==> config.mk <==
export PLATFORM = asap7
export DESIGN_NAME = wb_data_stage_flat
export DESIGN_NICKNAME = d
export VERILOG_FILES = /design/src/rtl/wb_data_stage_if.sv /design/src/rtl/wb_data_stage.sv /design/src/flat_wrapper.sv
export SDC_FILE = /design/constraint.sdc
export NUM_CORES = 1
export LEC_CHECK = 0
export BUFFER_PORTS_ARGS = -buffer_cell BUFx2_ASAP7_75t_R
export CAP_MARGIN = 30
export CORE_UTILIZATION = 53
export CORNER = TC
export DETAILED_ROUTE_END_ITERATION = 16
export GPL_ROUTABILITY_DRIVEN = 0
export HOLD_SLACK_MARGIN = 10.0
export PLACE_DENSITY = 0.83
export SETUP_SLACK_MARGIN = 30.0
export SYNTH_ARGS = -nofsm -noshare
export SYNTH_HDL_FRONTEND = slang
export SYNTH_SLANG_ARGS = --single-unit
==> constraint.sdc <==
# times in ps, capacitances in fF
create_clock -name clk -period 462 [get_ports clk]
set_input_delay 23.1 -clock clk [delete_from_list [all_inputs] [get_ports clk]]
set_output_delay 23.1 -clock clk [all_outputs]
set_load 2 [all_outputs]
==> src/rtl/wb_data_stage_if.sv <==
// Memory-side req/ack bus of the write-back data stage. The stage drives it
// through the master modport; the memory model or arbiter uses slave.
interface wb_data_stage_if #(
  parameter int DATA_WIDTH = 32,
  parameter int ADDR_WIDTH = 32
) ();
  localparam int BYTES = DATA_WIDTH / 8;

  logic                  mem_req;
  logic                  mem_we;
  logic [ADDR_WIDTH-1:0] mem_addr;
  logic [BYTES-1:0]      mem_be;
  logic [DATA_WIDTH-1:0] mem_wdata;
  logic                  mem_ack;
  logic [DATA_WIDTH-1:0] mem_rdata;

  modport master (
    output mem_req, mem_we, mem_addr, mem_be, mem_wdata,
    input  mem_ack, mem_rdata
  );

  modport slave (
    input  mem_req, mem_we, mem_addr, mem_be, mem_wdata,
    output mem_ack, mem_rdata
  );
endinterface

==> src/rtl/wb_data_stage.sv <==
// MEM/WB write-back data stage: req/ack memory access, load alignment and
// extension, and the WB output register. WB_MISALIGN_TRAP_EN adds a misaligned-load trap.
module wb_data_stage #(
  parameter int DATA_WIDTH = 32,
  parameter int ADDR_WIDTH = 32,
  parameter int TIMEOUT    = 255
) (
  input  logic                    clk,
  input  logic                    rst,
  input  logic                    bubbleW,
  input  logic                    flushW,
  input  logic                    wb_select,
  input  logic [2:0]              load_type,
  input  logic [DATA_WIDTH/8-1:0] write_en,
  input  logic [ADDR_WIDTH-1:0]   addr,
  input  logic [DATA_WIDTH-1:0]   in_data,
  wb_data_stage_if.master         mem,
  output logic                    miss,
  output logic                    mem_err,
`ifdef WB_MISALIGN_TRAP_EN
  output logic                    misalign,
`endif
  output logic [DATA_WIDTH-1:0]   data_WB
);
  localparam int BYTES = DATA_WIDTH / 8;
  localparam int OFS   = $clog2(BYTES);
  localparam int WDW   = (TIMEOUT > 0) ? $clog2(TIMEOUT + 1) : 1;
  localparam logic [WDW-1:0] WD_LIM = (TIMEOUT > 0) ? WDW'(TIMEOUT - 1) : '0;

  typedef enum logic {IDLE, WAIT} state_t;

  state_t                state, state_nx;
  logic [WDW-1:0]        wdog;
  logic [OFS-1:0]        ofs;
  logic [2:0]            lt_cur;
  logic                  store, access, trap, done, expire;
  logic [DATA_WIDTH-1:0] rdata_q;
  logic [OFS-1:0]        ofs_q;
  logic [2:0]            lt_q;
  logic [DATA_WIDTH-1:0] ext_val, wb_nx;

  // Select the addressed lane and sign/zero-extend it to the datapath width.
  function automatic logic [DATA_WIDTH-1:0] extend(
    input logic [DATA_WIDTH-1:0] rd,
    input logic [OFS-1:0]        o,
    input logic [2:0]            lt
  );
    logic [7:0]  b;
    logic [15:0] h;
    logic [31:0] w;
    logic [63:0] r;
    b = 8'(rd >> {o, 3'b000});
    h = 16'(rd >> {o[OFS-1:1], 4'b0000});
    w = (DATA_WIDTH == 64) ? 32'(rd >> {o[OFS-1], 5'b00000}) : 32'(rd);
    case (lt)
      3'd1:    r = {{56{b[7]}}, b};
      3'd2:    r = {{48{h[15]}}, h};
      3'd3:    r = {{32{w[31]}}, w};
      3'd4:    r = {56'd0, b};
      3'd5:    r = {48'd0, h};
      3'd6:    r = {32'd0, w};
      3'd7:    r = 64'(rd);
      default: r = '0;
    endcase
    return DATA_WIDTH'(r);
  endfunction

  assign ofs    = addr[OFS-1:0];
  assign store  = |write_en;
  assign lt_cur = store ? 3'd0 : load_type;
  assign access = store | (load_type != 3'd0);

`ifdef WB_MISALIGN_TRAP_EN
  logic mis_addr;
  always_comb begin
    mis_addr = 1'b0;
    case (lt_cur)
      3'd2, 3'd5: mis_addr = addr[0];
      3'd3, 3'd6: mis_addr = |addr[1:0];
      3'd7:       mis_addr = |addr[2:0];
      default:    mis_addr = 1'b0;
    endcase
  end
  // Only loads carry a size; stores are never trapped.
  assign trap     = (state == IDLE) && mis_addr;
  assign misalign = trap;
`else
  assign trap = 1'b0;
`endif

  assign mem.mem_we    = store;
  assign mem.mem_addr  = {addr[ADDR_WIDTH-1:OFS], {OFS{1'b0}}};
  assign mem.mem_be    = write_en << ofs;
  assign mem.mem_wdata = in_data << {ofs, 3'b000};

  always_comb begin
    state_nx     = state;
    mem.mem_req  = 1'b0;
    miss         = 1'b0;
    mem_err      = 1'b0;
    done         = 1'b0;
    expire       = 1'b0;
    case (state)
      IDLE: begin
        if (access && !trap) begin
          mem.mem_req = 1'b1;
          if (mem.mem_ack) begin
            done = 1'b1;
          end else begin
            miss     = 1'b1;
            state_nx = WAIT;
          end
        end
      end
      WAIT: begin
        mem.mem_req = 1'b1;
        miss        = 1'b1;
        if (mem.mem_ack) begin
          done     = 1'b1;
          miss     = 1'b0;
          state_nx = IDLE;
        end else if (TIMEOUT != 0 && wdog == WD_LIM) begin
          mem.mem_req = 1'b0;
          miss        = 1'b0;
          mem_err     = 1'b1;
          expire      = 1'b1;
          state_nx    = IDLE;
        end
      end
      default: state_nx = IDLE;
    endcase
  end

  always_ff @(posedge clk) begin
    if (!rst) begin
      state <= IDLE;
      wdog  <= '0;
    end else begin
      state <= state_nx;
      wdog  <= (state == WAIT && !mem.mem_ack) ? wdog + 1'b1 : '0;
    end
  end

  // Captured access context; an abandoned or trapped load reads as zero.
  always_ff @(posedge clk) begin
    if (!rst) begin
      rdata_q <= '0;
      ofs_q   <= '0;
      lt_q    <= '0;
    end else if (done) begin
      rdata_q <= mem.mem_rdata;
      ofs_q   <= ofs;
      lt_q    <= lt_cur;
    end else if (expire || trap) begin
      rdata_q <= '0;
      ofs_q   <= ofs;
      lt_q    <= lt_cur;
    end
  end

  // Completing accesses bypass the capture registers so a zero-wait load
  // lands in data_WB on the edge that ends its MEM cycle.
  assign ext_val = (expire || trap) ? '0
                 : extend(done ? mem.mem_rdata : rdata_q,
                          done ? ofs : ofs_q,
                          done ? lt_cur : lt_q);
  assign wb_nx   = trap ? '0 : (wb_select ? ext_val : DATA_WIDTH'(addr));

  always_ff @(posedge clk) begin
    if (!rst)          data_WB <= '0;
    else if (bubbleW)  data_WB <= data_WB;
    else if (flushW)   data_WB <= '0;
    else if (!miss)    data_WB <= wb_nx;
  end
endmodule

==> src/flat_wrapper.sv <==
// flat-port wrapper written by rule: the top's interface ports become plain ports
module wb_data_stage_flat 
#(
  parameter int DATA_WIDTH = 32,
  parameter int ADDR_WIDTH = 32,
  parameter int TIMEOUT    = 255
)
  (clk, rst, bubbleW, flushW, wb_select, load_type, write_en, addr, in_data, miss, mem_err, data_WB, mem_mem_req, mem_mem_we, mem_mem_addr, mem_mem_be, mem_mem_wdata, mem_mem_ack, mem_mem_rdata);
  wb_data_stage_if #(.DATA_WIDTH(DATA_WIDTH), .ADDR_WIDTH(ADDR_WIDTH)) mem_i ();
  input  logic clk;
  input  logic rst;
  input  logic bubbleW;
  input  logic flushW;
  input  logic wb_select;
  input  logic [2:0] load_type;
  input  logic [DATA_WIDTH/8-1:0] write_en;
  input  logic [ADDR_WIDTH-1:0] addr;
  input  logic [DATA_WIDTH-1:0] in_data;
  output logic miss;
  output logic mem_err;
  output logic [DATA_WIDTH-1:0] data_WB;
  output wire logic [$bits(mem_i.mem_req)-1:0] mem_mem_req;
  output wire logic [$bits(mem_i.mem_we)-1:0] mem_mem_we;
  output wire logic [$bits(mem_i.mem_addr)-1:0] mem_mem_addr;
  output wire logic [$bits(mem_i.mem_be)-1:0] mem_mem_be;
  output wire logic [$bits(mem_i.mem_wdata)-1:0] mem_mem_wdata;
  input wire logic [$bits(mem_i.mem_ack)-1:0] mem_mem_ack;
  input wire logic [$bits(mem_i.mem_rdata)-1:0] mem_mem_rdata;
  assign mem_mem_req = mem_i.mem_req;
  assign mem_mem_we = mem_i.mem_we;
  assign mem_mem_addr = mem_i.mem_addr;
  assign mem_mem_be = mem_i.mem_be;
  assign mem_mem_wdata = mem_i.mem_wdata;
  assign mem_i.mem_ack = mem_mem_ack;
  assign mem_i.mem_rdata = mem_mem_rdata;
  wb_data_stage #(.DATA_WIDTH(DATA_WIDTH), .ADDR_WIDTH(ADDR_WIDTH), .TIMEOUT(TIMEOUT)) u_core (.clk(clk), .rst(rst), .bubbleW(bubbleW), .flushW(flushW), .wb_select(wb_select), .load_type(load_type), .write_en(write_en), .addr(addr), .in_data(in_data), .mem(mem_i), .miss(miss), .mem_err(mem_err), .data_WB(data_WB));
endmodule
==> results of run 1 <==
where the power goes:
part	internal [mW]	switching [mW]
sequential	0.207	0.00388
combinational	0.0708	0.0710
clock	0.0870	0.0674
total	0.365	0.142
cell type report:
type	count	area share
multi-input cells	524	0.509
clock buffers	14	0.0200
clock inverters	1	0.000708
well taps	92	0.0261
repair buffers	277	0.200
inverters	53	0.0225
tie cells	2	0.000850
flip-flops and latches	78	0.221
cell usage after synthesis (all sizes together):
cell / n
AND2: 103
AND3: 51
AND4: 1
AND5: 1
AO21: 99
AO22: 16
AO221: 21
AO32: 9
AOI21: 44
AOI22: 1
AOI221: 1
BUF: 88
DFFHQN: 78
INV: 53
NAND2: 23
NAND3: 2
NOR2: 27
OA21: 50
OA211: 34
OA22: 3
OAI21: 5
OR2: 18
OR3: 6
OR4: 4
OR5: 2
TIELO: 1
XNOR2: 1
XOR2: 2
how the worst max path moves through the flow:
| stage | startpoint | to | slack [ps] | depth (start not counted) |
|---|---|---|---|---|
| after detailed placement | write_en[1] | u_core.data_WB[24] | 27 | 10 |
| after global routing | u_core.state | u_core.data_WB[18] | 34 | 9 |
| after floorplan | write_en[1] | u_core.data_WB[28] | 82 | 13 |
| after CTS | u_core.state | u_core.data_WB[31] | 44 | 9 |
| after global placement | write_en[1] | u_core.data_WB[24] | 34 | 10 |
| final | u_core.state | u_core.data_WB[22] | 46 | 9 |
worst max-delay path, cell delays in order, from the launching register on:
cell and delay (ps):
DFFHQNx1 65, INVx1 16, OR5x2 66, BUFx6f 33, AO21x1 45, OA211x2 54, AO21x1 28, AND3x2 38
OA211x2 38, OA21x2 24
state kept, by name, indices dropped and copies added (netlist names):
| name | count |
|---|---|
| u_core.rdata_q | 32 |
| u_core.state | 1 |
| u_core.wdog | 8 |
| u_core.data_WB | 32 |
| u_core.ofs_q | 2 |
| u_core.lt_q | 3 |
layer usage:
layer / vias up / GRT usage / wire [um]
M1: 2969 / - / -
M2: 3861 / 0.261 / 731
M3: 575 / 0.218 / 946
M4: 99 / 0.0492 / 319
M5: 0 / 0.0349 / 80
M6: 0 / 0 / 0
M7: - / 0 / 0
metrics by stage:
step,hold WS [ps],setup WS (ps),util
global route,10.0,34.0,0.659
floorplan,42.5,82.4,-
finish,13.4,45.6,0.659
global placement,64.2,34.5,0.621
detailed placement,64.9,26.7,0.621
CTS,10.2,44.3,0.654
what timing repair did:
| item | CTS | global route |
|---|---|---|
| hold buffers | 43 | 9 |
| gates resized for setup | 0 | 1 |
| endpoints found under the hold margin | 42 | 9 |
| endpoints found under the setup margin | 0 | 17 |
cell families after synthesis:
logic type | share of synthesized area
AOI/OAI and AO/OA | 0.361
and+or+nand+nor | 0.254
buffers and inverters | 0.109
DFF | 0.270
xor gates and xnor gates | 0.00570
other | 0.000519
==> run summary, run 1 <==
first-pass GRT wire length = 3.20 mm
TNS Setup = 0 ps
multi-input logic area = 52.4 um2
Mapped Cells = 744
Slew headroom = 0.580
Max Buffers Root-to-Sink = 2
grt ovf = 0
fin crit period = 416 ps
Final ANT Viol Nets = 0
vias in the first global route = 6,709
post-CTS setup repair buffer count = 0
Post-DP Area = 97.0 um2
fillers = 832
Clk Latency, worst-skew pair = 64 ps
crit path DAT = 476 ps
# diodes = 0
die area = 214 um2
Design Power = 0.507 mW
H-tree levels = 3
DIE HEIGHT = 14.6 um
CTS Sinks = 78
Port Buf Inserts = 210
Reg clk slew, reported paths = 24 ps
Setup Viol. Count Final = 0
fin cells = 1,041
reg2reg start = u_core.state
TritonCTS clock tree = done
synthesized area = 84.3 um2
initial drt markers = 294
final worst-path cycle share = 0.901
leakage power = 98.1 nW
cts bufs inserted = 9
f_max = 2.40 GHz
die span in x = 14.6 um
dpl hpwl = 1.59 mm
worst slew pin tran = 135 ps
reg2reg setup slack = 46 ps
leading area contributor after synthesis = DFFHQNx1
Vias = 7,504
Worst Setup Start Kind = flop
post-route cell area = 103 um2
crit path max fanout = 16
pin count of the biggest net entering global routing = 42
share of cells above drive strength 1 = 0.535
Register-to-Register Path Depth = 9
core area = 156 um2
Layout area overhead = 22.0%
routed len/inst = 2.00 um
Reg area = 22.7 um2
first-pass iteration count of the detailed router = 4
CP Data Required Time = 522 ps
RSZ-0062 raised after global routing = false
row count = 46
drt total wl = 2.08 mm
worst hold path startpoint = addr[2]
hold path cells = 4
Clock Skew = 4.20 ps
nets@finish = 1,054
DRC viols = 0
Worst R2R End = u_core.data_WB[22]
post-synthesis register bit count = 78
Slew Viols, Final = 0
status = complete, no violations
Power Density = 4930 nW/um2
vias per inst = 7.21
Fin. Hold Viols = 0
Max Cap Viol = 0
Avg Inst Size Synth = 0.113 um2
sequential share of the synthesized area = 0.270
VDD IR max = 1.70 mV
Yosys warning count = 1
top cells by area, synth = DFFHQNx1 27%, AND2x2 11%, AO21x1 10%, BUFx2 6.7%, AOI21x1 6.1%
most frequent cells in the layout = 264 x BUFx2, 103 x AND2x2, 99 x AO21x1, 78 x DFFHQNx1, 53 x INVx1
Ports = 213
crit end category = flop
post-synth cell types = 35
hold path endpoint = u_core.data_WB[2]
commonest non-fill, non-tap cell in the layout = BUFx2
gr usage total = 0.115
placed insts = 974
Hold Path Class = input port to flop
starting density of the core = 0.540
Setup Crit Path Kind = flop to flop
top cell type's share of synthesized area = 0.270
clk root buf = BUFx4
Note: power is estimated with default switching activity, not from simulation.
==> run 2: changes to the inputs <==
PLACE_DENSITY = 0.86   (was 0.83)
SLEW_MARGIN = 20   (was default)
==> run 2 against run 1 <==
Against the previous run:
- final cell count up 0.29%
- clock power about the same
- setup slack better by 1.8 ps
- clock skew up 0.56 ps
- combinational power about the same
- total power down 0.26%
- wire length up 0.29%
- flip-flop and latch count unchanged
- global-route usage up 0.10 points
- register-to-register slack better by 2 ps
- non-clock buffer count up 2
- critical path type unchanged
- highest routed layer is now M6
==> run summary, run 2 (synthesized netlist as in run 1, its figures left out) <==
highest metal layer with signal wires = M6
Worst R2R End = u_core.data_WB[31]
Slew Viols, Final = 0
DR WL M4 = 310 um
Clock Skew = 4.76 ps
pin count of the biggest net entering global routing = 40
post-route cell area = 103 um2
WL M3 = 956 um
Design Power = 0.506 mW
RSZ-0062 raised after global routing = false
drt total wl = 2.08 mm
Net Switching = 0.152 mW
logic gate share of total power = 0.283
worst hold path startpoint = addr[27]
Max Buffers Root-to-Sink = 2
Critical-path top delay cell = AND3x1
grt ovf = 0
dpl hpwl = 1.57 mm
worst slew pin tran = 139 ps
Setup Crit Path Kind = flop to flop
setup slack after layout = 47.3 ps
reg2reg setup slack = 47 ps
initial drt markers = 281
vias in the first global route = 6,877
WP depth = 9
final worst-path cycle share = 0.898
switching share of total power = 0.301
Layout area overhead = 22.1%
post-CTS sizing = 0
largest registers = u_core.data_WB x32, u_core.rdata_q x32, u_core.wdog x8
routed len/inst = 2.00 um
Reg clk slew, reported paths = 27 ps
Flop pwr share = 0.417
vias per inst = 7.26
hold path cells = 4
Post-DP Area = 96.6 um2
# diodes = 0
first-pass iteration count of the detailed router = 4
die area = 214 um2
DRC viols = 0
Fin. Hold Viols = 0
f_max = 2.41 GHz
Register-to-Register Path Depth = 9
share of cells above drive strength 1 = 0.536
die span in x = 14.6 um
CP Data Required Time = 514 ps
leakage power = 97.9 nW
Vias = 7,575
Max Cap Viol = 0
clk root buf = BUFx4
Hold Path Class = input port to flop
core area = 156 um2
Clock power frac = 0.300
Setup Viol. Count Final = 0
TNS Setup = 0 ps
H-tree levels = 3
hold path endpoint = u_core.data_WB[27]
VDD IR max = 2.40 mV
cts bufs inserted = 9
fin crit period = 415 ps
Worst Setup Start Kind = flop
Port Buf Inserts = 210
Buf/Inv on CP = 2
row count = 46
crit path DAT = 467 ps
Ports = 213
CTS Sinks = 78
Top delay family on crit path = simple AND/OR/NAND/NOR gates
Worst path max stage delay = 68 ps
CP cell instances = INVx1 -> OR5x1 -> BUFx6f -> NAND2x1 -> AO21x1 -> AND3x1 -> OR2x2 -> OA211x2 -> OA21x2
commonest non-fill, non-tap cell in the layout = BUFx2
Clk Latency, worst-skew pair = 65 ps
Slew headroom = 0.567
DIE HEIGHT = 14.6 um
Internal Power = 0.353 mW
status = complete, no violations
starting density of the core = 0.540
first-pass GRT wire length = 3.25 mm
reg2reg start = u_core.state
gr usage total = 0.116
crit path max fanout = 36
Power Density = 4910 nW/um2
Final ANT Viol Nets = 0
crit end category = flop
TritonCTS clock tree = done
most frequent cells in the layout = 264 x BUFx2, 103 x AND2x2, 99 x AO21x1, 78 x DFFHQNx1, 53 x INVx1
detailed-routing wirelength on M2 = 729 um
Place WS = 13.0 ps
nets@finish = 1,056
==> run 2: timing repair <==
action                                  4_1_cts  5_1_grt
endpoints found under the setup margin        0       24
setup buffers                                 0        4
hold buffers                                 53        1
hold endpoints to repair                     49        1
==> run 2: tightest hold or removal path, stage by stage <==
cell,delay (ps)
BUFx2,16
AND3x1,14
AO21x1,18
OA21x2,23
==> run 2: routing by layer <==
layer  vias to the layer above  global-route usage
M5                           2              0.0345
M7                           -                   0
M4                         110              0.0456
M1                        2973                   -
M3                         612               0.222
M6                           0                   0
M2                        3878               0.264
==> run 2: how the worst max path moves through the flow <==
| stage | start | end | slack (ps) |
|---|---|---|---|
| global placement | write_en[1] | u_core.data_WB[15] | 16 |
| finish | u_core.state | u_core.data_WB[31] | 47 |
| floorplan | write_en[1] | u_core.data_WB[28] | 82 |
| detailed placement | write_en[1] | u_core.data_WB[15] | 13 |
| CTS | u_core.state | u_core.data_WB[15] | 43 |
| global route | u_core.state | u_core.data_WB[31] | 36 |
==> run 2: metrics by stage <==
step,hold WS [ps],cells,utilization
floorplan,42.5,745,-
global placement,64.5,970,0.618
detailed placement,64.7,970,0.618
CTS,10.3,1039,0.656
global route,10.9,1044,0.659
finish,12.5,1044,0.659
==> run 2: area by class of cell <==
class	count	area, um2
fillers	841	53.3
multi-input cells	524	52.4
flip-flops and latches	78	22.7
repair buffers	279	20.7
well taps	92	2.68
inverters	53	2.32
clock buffers	12	1.68
clock inverters	4	0.408
tie cells	2	0.0875
==> run 2: power by group through the flow <==
stage | Combinational (mW) | Clock, mW | Sequential (mW)
6_report | 0.143 | 0.152 | 0.211
2_1_floorplan | 0.0977 | 0 | 0.219
4_1_cts | 0.140 | 0.153 | 0.211
5_1_grt | 0.149 | 0.158 | 0.211
3_5_place_dp | 0.132 | 0 | 0.219
3_3_place_gp | 0.132 | 0 | 0.219
==> run 3: changes to the inputs <==
CORE_UTILIZATION = 57   (was 53)
PLACE_DENSITY = 0.91   (was 0.86)
clock period = 488 ps   (was 462 ps; I/O delays follow)
==> run 3 against run 2 <==
Against the previous run:
- wire length down 0.77%
- die area down 6.1%
- sequential share of layout area up 0.25 points
- flip-flop and latch count unchanged
- non-clock buffer count down 10
==> run summary, run 3 (synthesized netlist as in run 1, its figures left out) <==
DIE HEIGHT = 14.2 um
fin crit period = 439 ps
nets@finish = 1,046
Port Buf Inserts = 210
hold path endpoint = u_core.rdata_q[25]
crit path DAT = 498 ps
Hold WS = 11.6 ps
clk root buf = BUFx4
crit end category = flop
Fin. Hold Viols = 0
Setup Viol. Count Final = 0
TritonCTS clock tree = done
Max Buffers Root-to-Sink = 2
grt ovf = 0
final worst-path cycle share = 0.899
RSZ-0062 raised after global routing = false
routing usage on M4 = 0.0574
H-tree levels = 3
DRC viols = 0
placed insts = 968
Vias = 7,595
first-pass iteration count of the detailed router = 4
leakage power = 96.7 nW
CP cell instances = INVx1 -> OR5x1 -> BUFx6f -> AO21x1 -> OA211x2 -> AO21x1 -> AND3x2 -> OA211x2 -> OA21x2
post-CTS setup repair buffer count = 0
Layout area overhead = 20.8%
share of cells above drive strength 1 = 0.530
f_max = 2.28 GHz
Max Cap Viol = 0
commonest non-fill, non-tap cell in the layout = BUFx2
vias in the first global route = 6,796
row count = 44
status = complete, no violations
CP Data Required Time = 548 ps
CTS Sinks = 78
hold path cells = 3
worst hold path startpoint = mem_mem_rdata[25]
pin count of the biggest net entering global routing = 42
Register-to-Register Path Depth = 9
# diodes = 0
Critical-path top delay cell = OR5x1
vias per inst = 7.38
cts bufs inserted = 9
initial drt markers = 253
M2 GRT Util = 0.273
drt total wl = 2.07 mm
Slew Viols, Final = 0
Final ANT Viol Nets = 0
Design Power = 0.463 mW
Buf/Inv on CP = 2
most frequent cells in the layout = 256 x BUFx2, 103 x AND2x2, 99 x AO21x1, 78 x DFFHQNx1, 53 x INVx1
crit path max fanout = 20
reg2reg start = u_core.state
starting density of the core = 0.587
Worst Setup Start Kind = flop
Clk Latency, worst-skew pair = 65 ps
Hold Path Class = input port to flop
Slew headroom = 0.579
Top delay family on crit path = compound AO/OA/AOI/OAI gates
Worst R2R End = u_core.data_WB[27]
VDD IR max = 1.65 mV
first-pass GRT wire length = 3.21 mm
die span in x = 14.2 um
Reg clk slew, reported paths = 26 ps
fin cells = 1,029
M3 usage = 0.234
Setup Crit Path Kind = flop to flop
Ports = 213
routed len/inst = 2.01 um
Power Density = 4550 nW/um2
largest registers = u_core.data_WB x32, u_core.rdata_q x32, u_core.wdog x8
Clock Skew = 4.50 ps
worst slew pin tran = 135 ps
Worst path max stage delay = 74 ps
busiest grt layer = M2
TNS Setup = 0 ps
die area = 201 um2
reg2reg setup slack = 49 ps
gr usage total = 0.123
core area = 144 um2
dpl hpwl = 1.56 mm
-- run 3: cell count changes in the layout (fill, tap and decap cells not counted) --
cell / change
BUFx2: -8
BUFx10: -1
BUFx3: -2
INVx5: -1
INVx3: +2
INVx6: -1
-- run 3: how the worst max path moves through the flow --
stage	from	end	slack, ps	cells after the start
finish	u_core.state	u_core.data_WB[27]	49	9
global route	u_core.state	u_core.data_WB[27]	38	9
CTS	u_core.state	u_core.data_WB[27]	54	9
detailed placement	write_en[1]	u_core.data_WB[24]	25	10
global placement	write_en[1]	u_core.data_WB[29]	28	10
floorplan	write_en[1]	u_core.data_WB[28]	107	13
-- run 3: layer usage --
metal,vias to the layer above,wire (um)
M7,-,0
M6,0,0
M5,2,96
M4,104,325
M3,619,922
M2,3918,721
M1,2952,-
-- run 3: tightest hold or removal path, cell delays in order --
cell    delay [ps]
BUFx2           16
AO21x1          28
AND2x2          24
-- run 3: stage by stage --
| stage | utilization | cell area, um2 | setup WS, ps |
|---|---|---|---|
| 5_1_grt | 0.709 | 102 | 38.1 |
| 4_1_cts | 0.709 | 102 | 54.1 |
| 3_5_place_dp | 0.673 | 96.7 | 24.8 |
| 6_report | 0.709 | 102 | 49.4 |
| 3_3_place_gp | 0.673 | 96.7 | 27.6 |
| 2_1_floorplan | - | 84.4 | 107 |
-- run 3: what timing repair did --
item                      CTS  global route
hold endpoints to repair   46             0
hold buffers               46             0
resized for setup           0             0
-- run 3: where the power goes --
| group | internal [mW] | leakage, nW | switching (mW) |
|---|---|---|---|
| combinational | 0.0663 | 77.1 | 0.0673 |
| clock | 0.0612 | 2.31 | 0.0687 |
| sequential | 0.196 | 17.3 | 0.00365 |
| total | 0.324 | 96.7 | 0.140 |
-- run 3: cell type report --
| class | count | area (um2) |
|---|---|---|
| clock buffer | 11 | 1.47 |
| clock inverter | 4 | 0.335 |
| fill | 757 | 41.8 |
| inverter | 53 | 2.32 |
| multi-input combinational | 524 | 52.4 |
| sequential | 78 | 22.7 |
| tap | 88 | 2.57 |
| tie | 2 | 0.0875 |
| timing repair buffer | 269 | 20.0 |
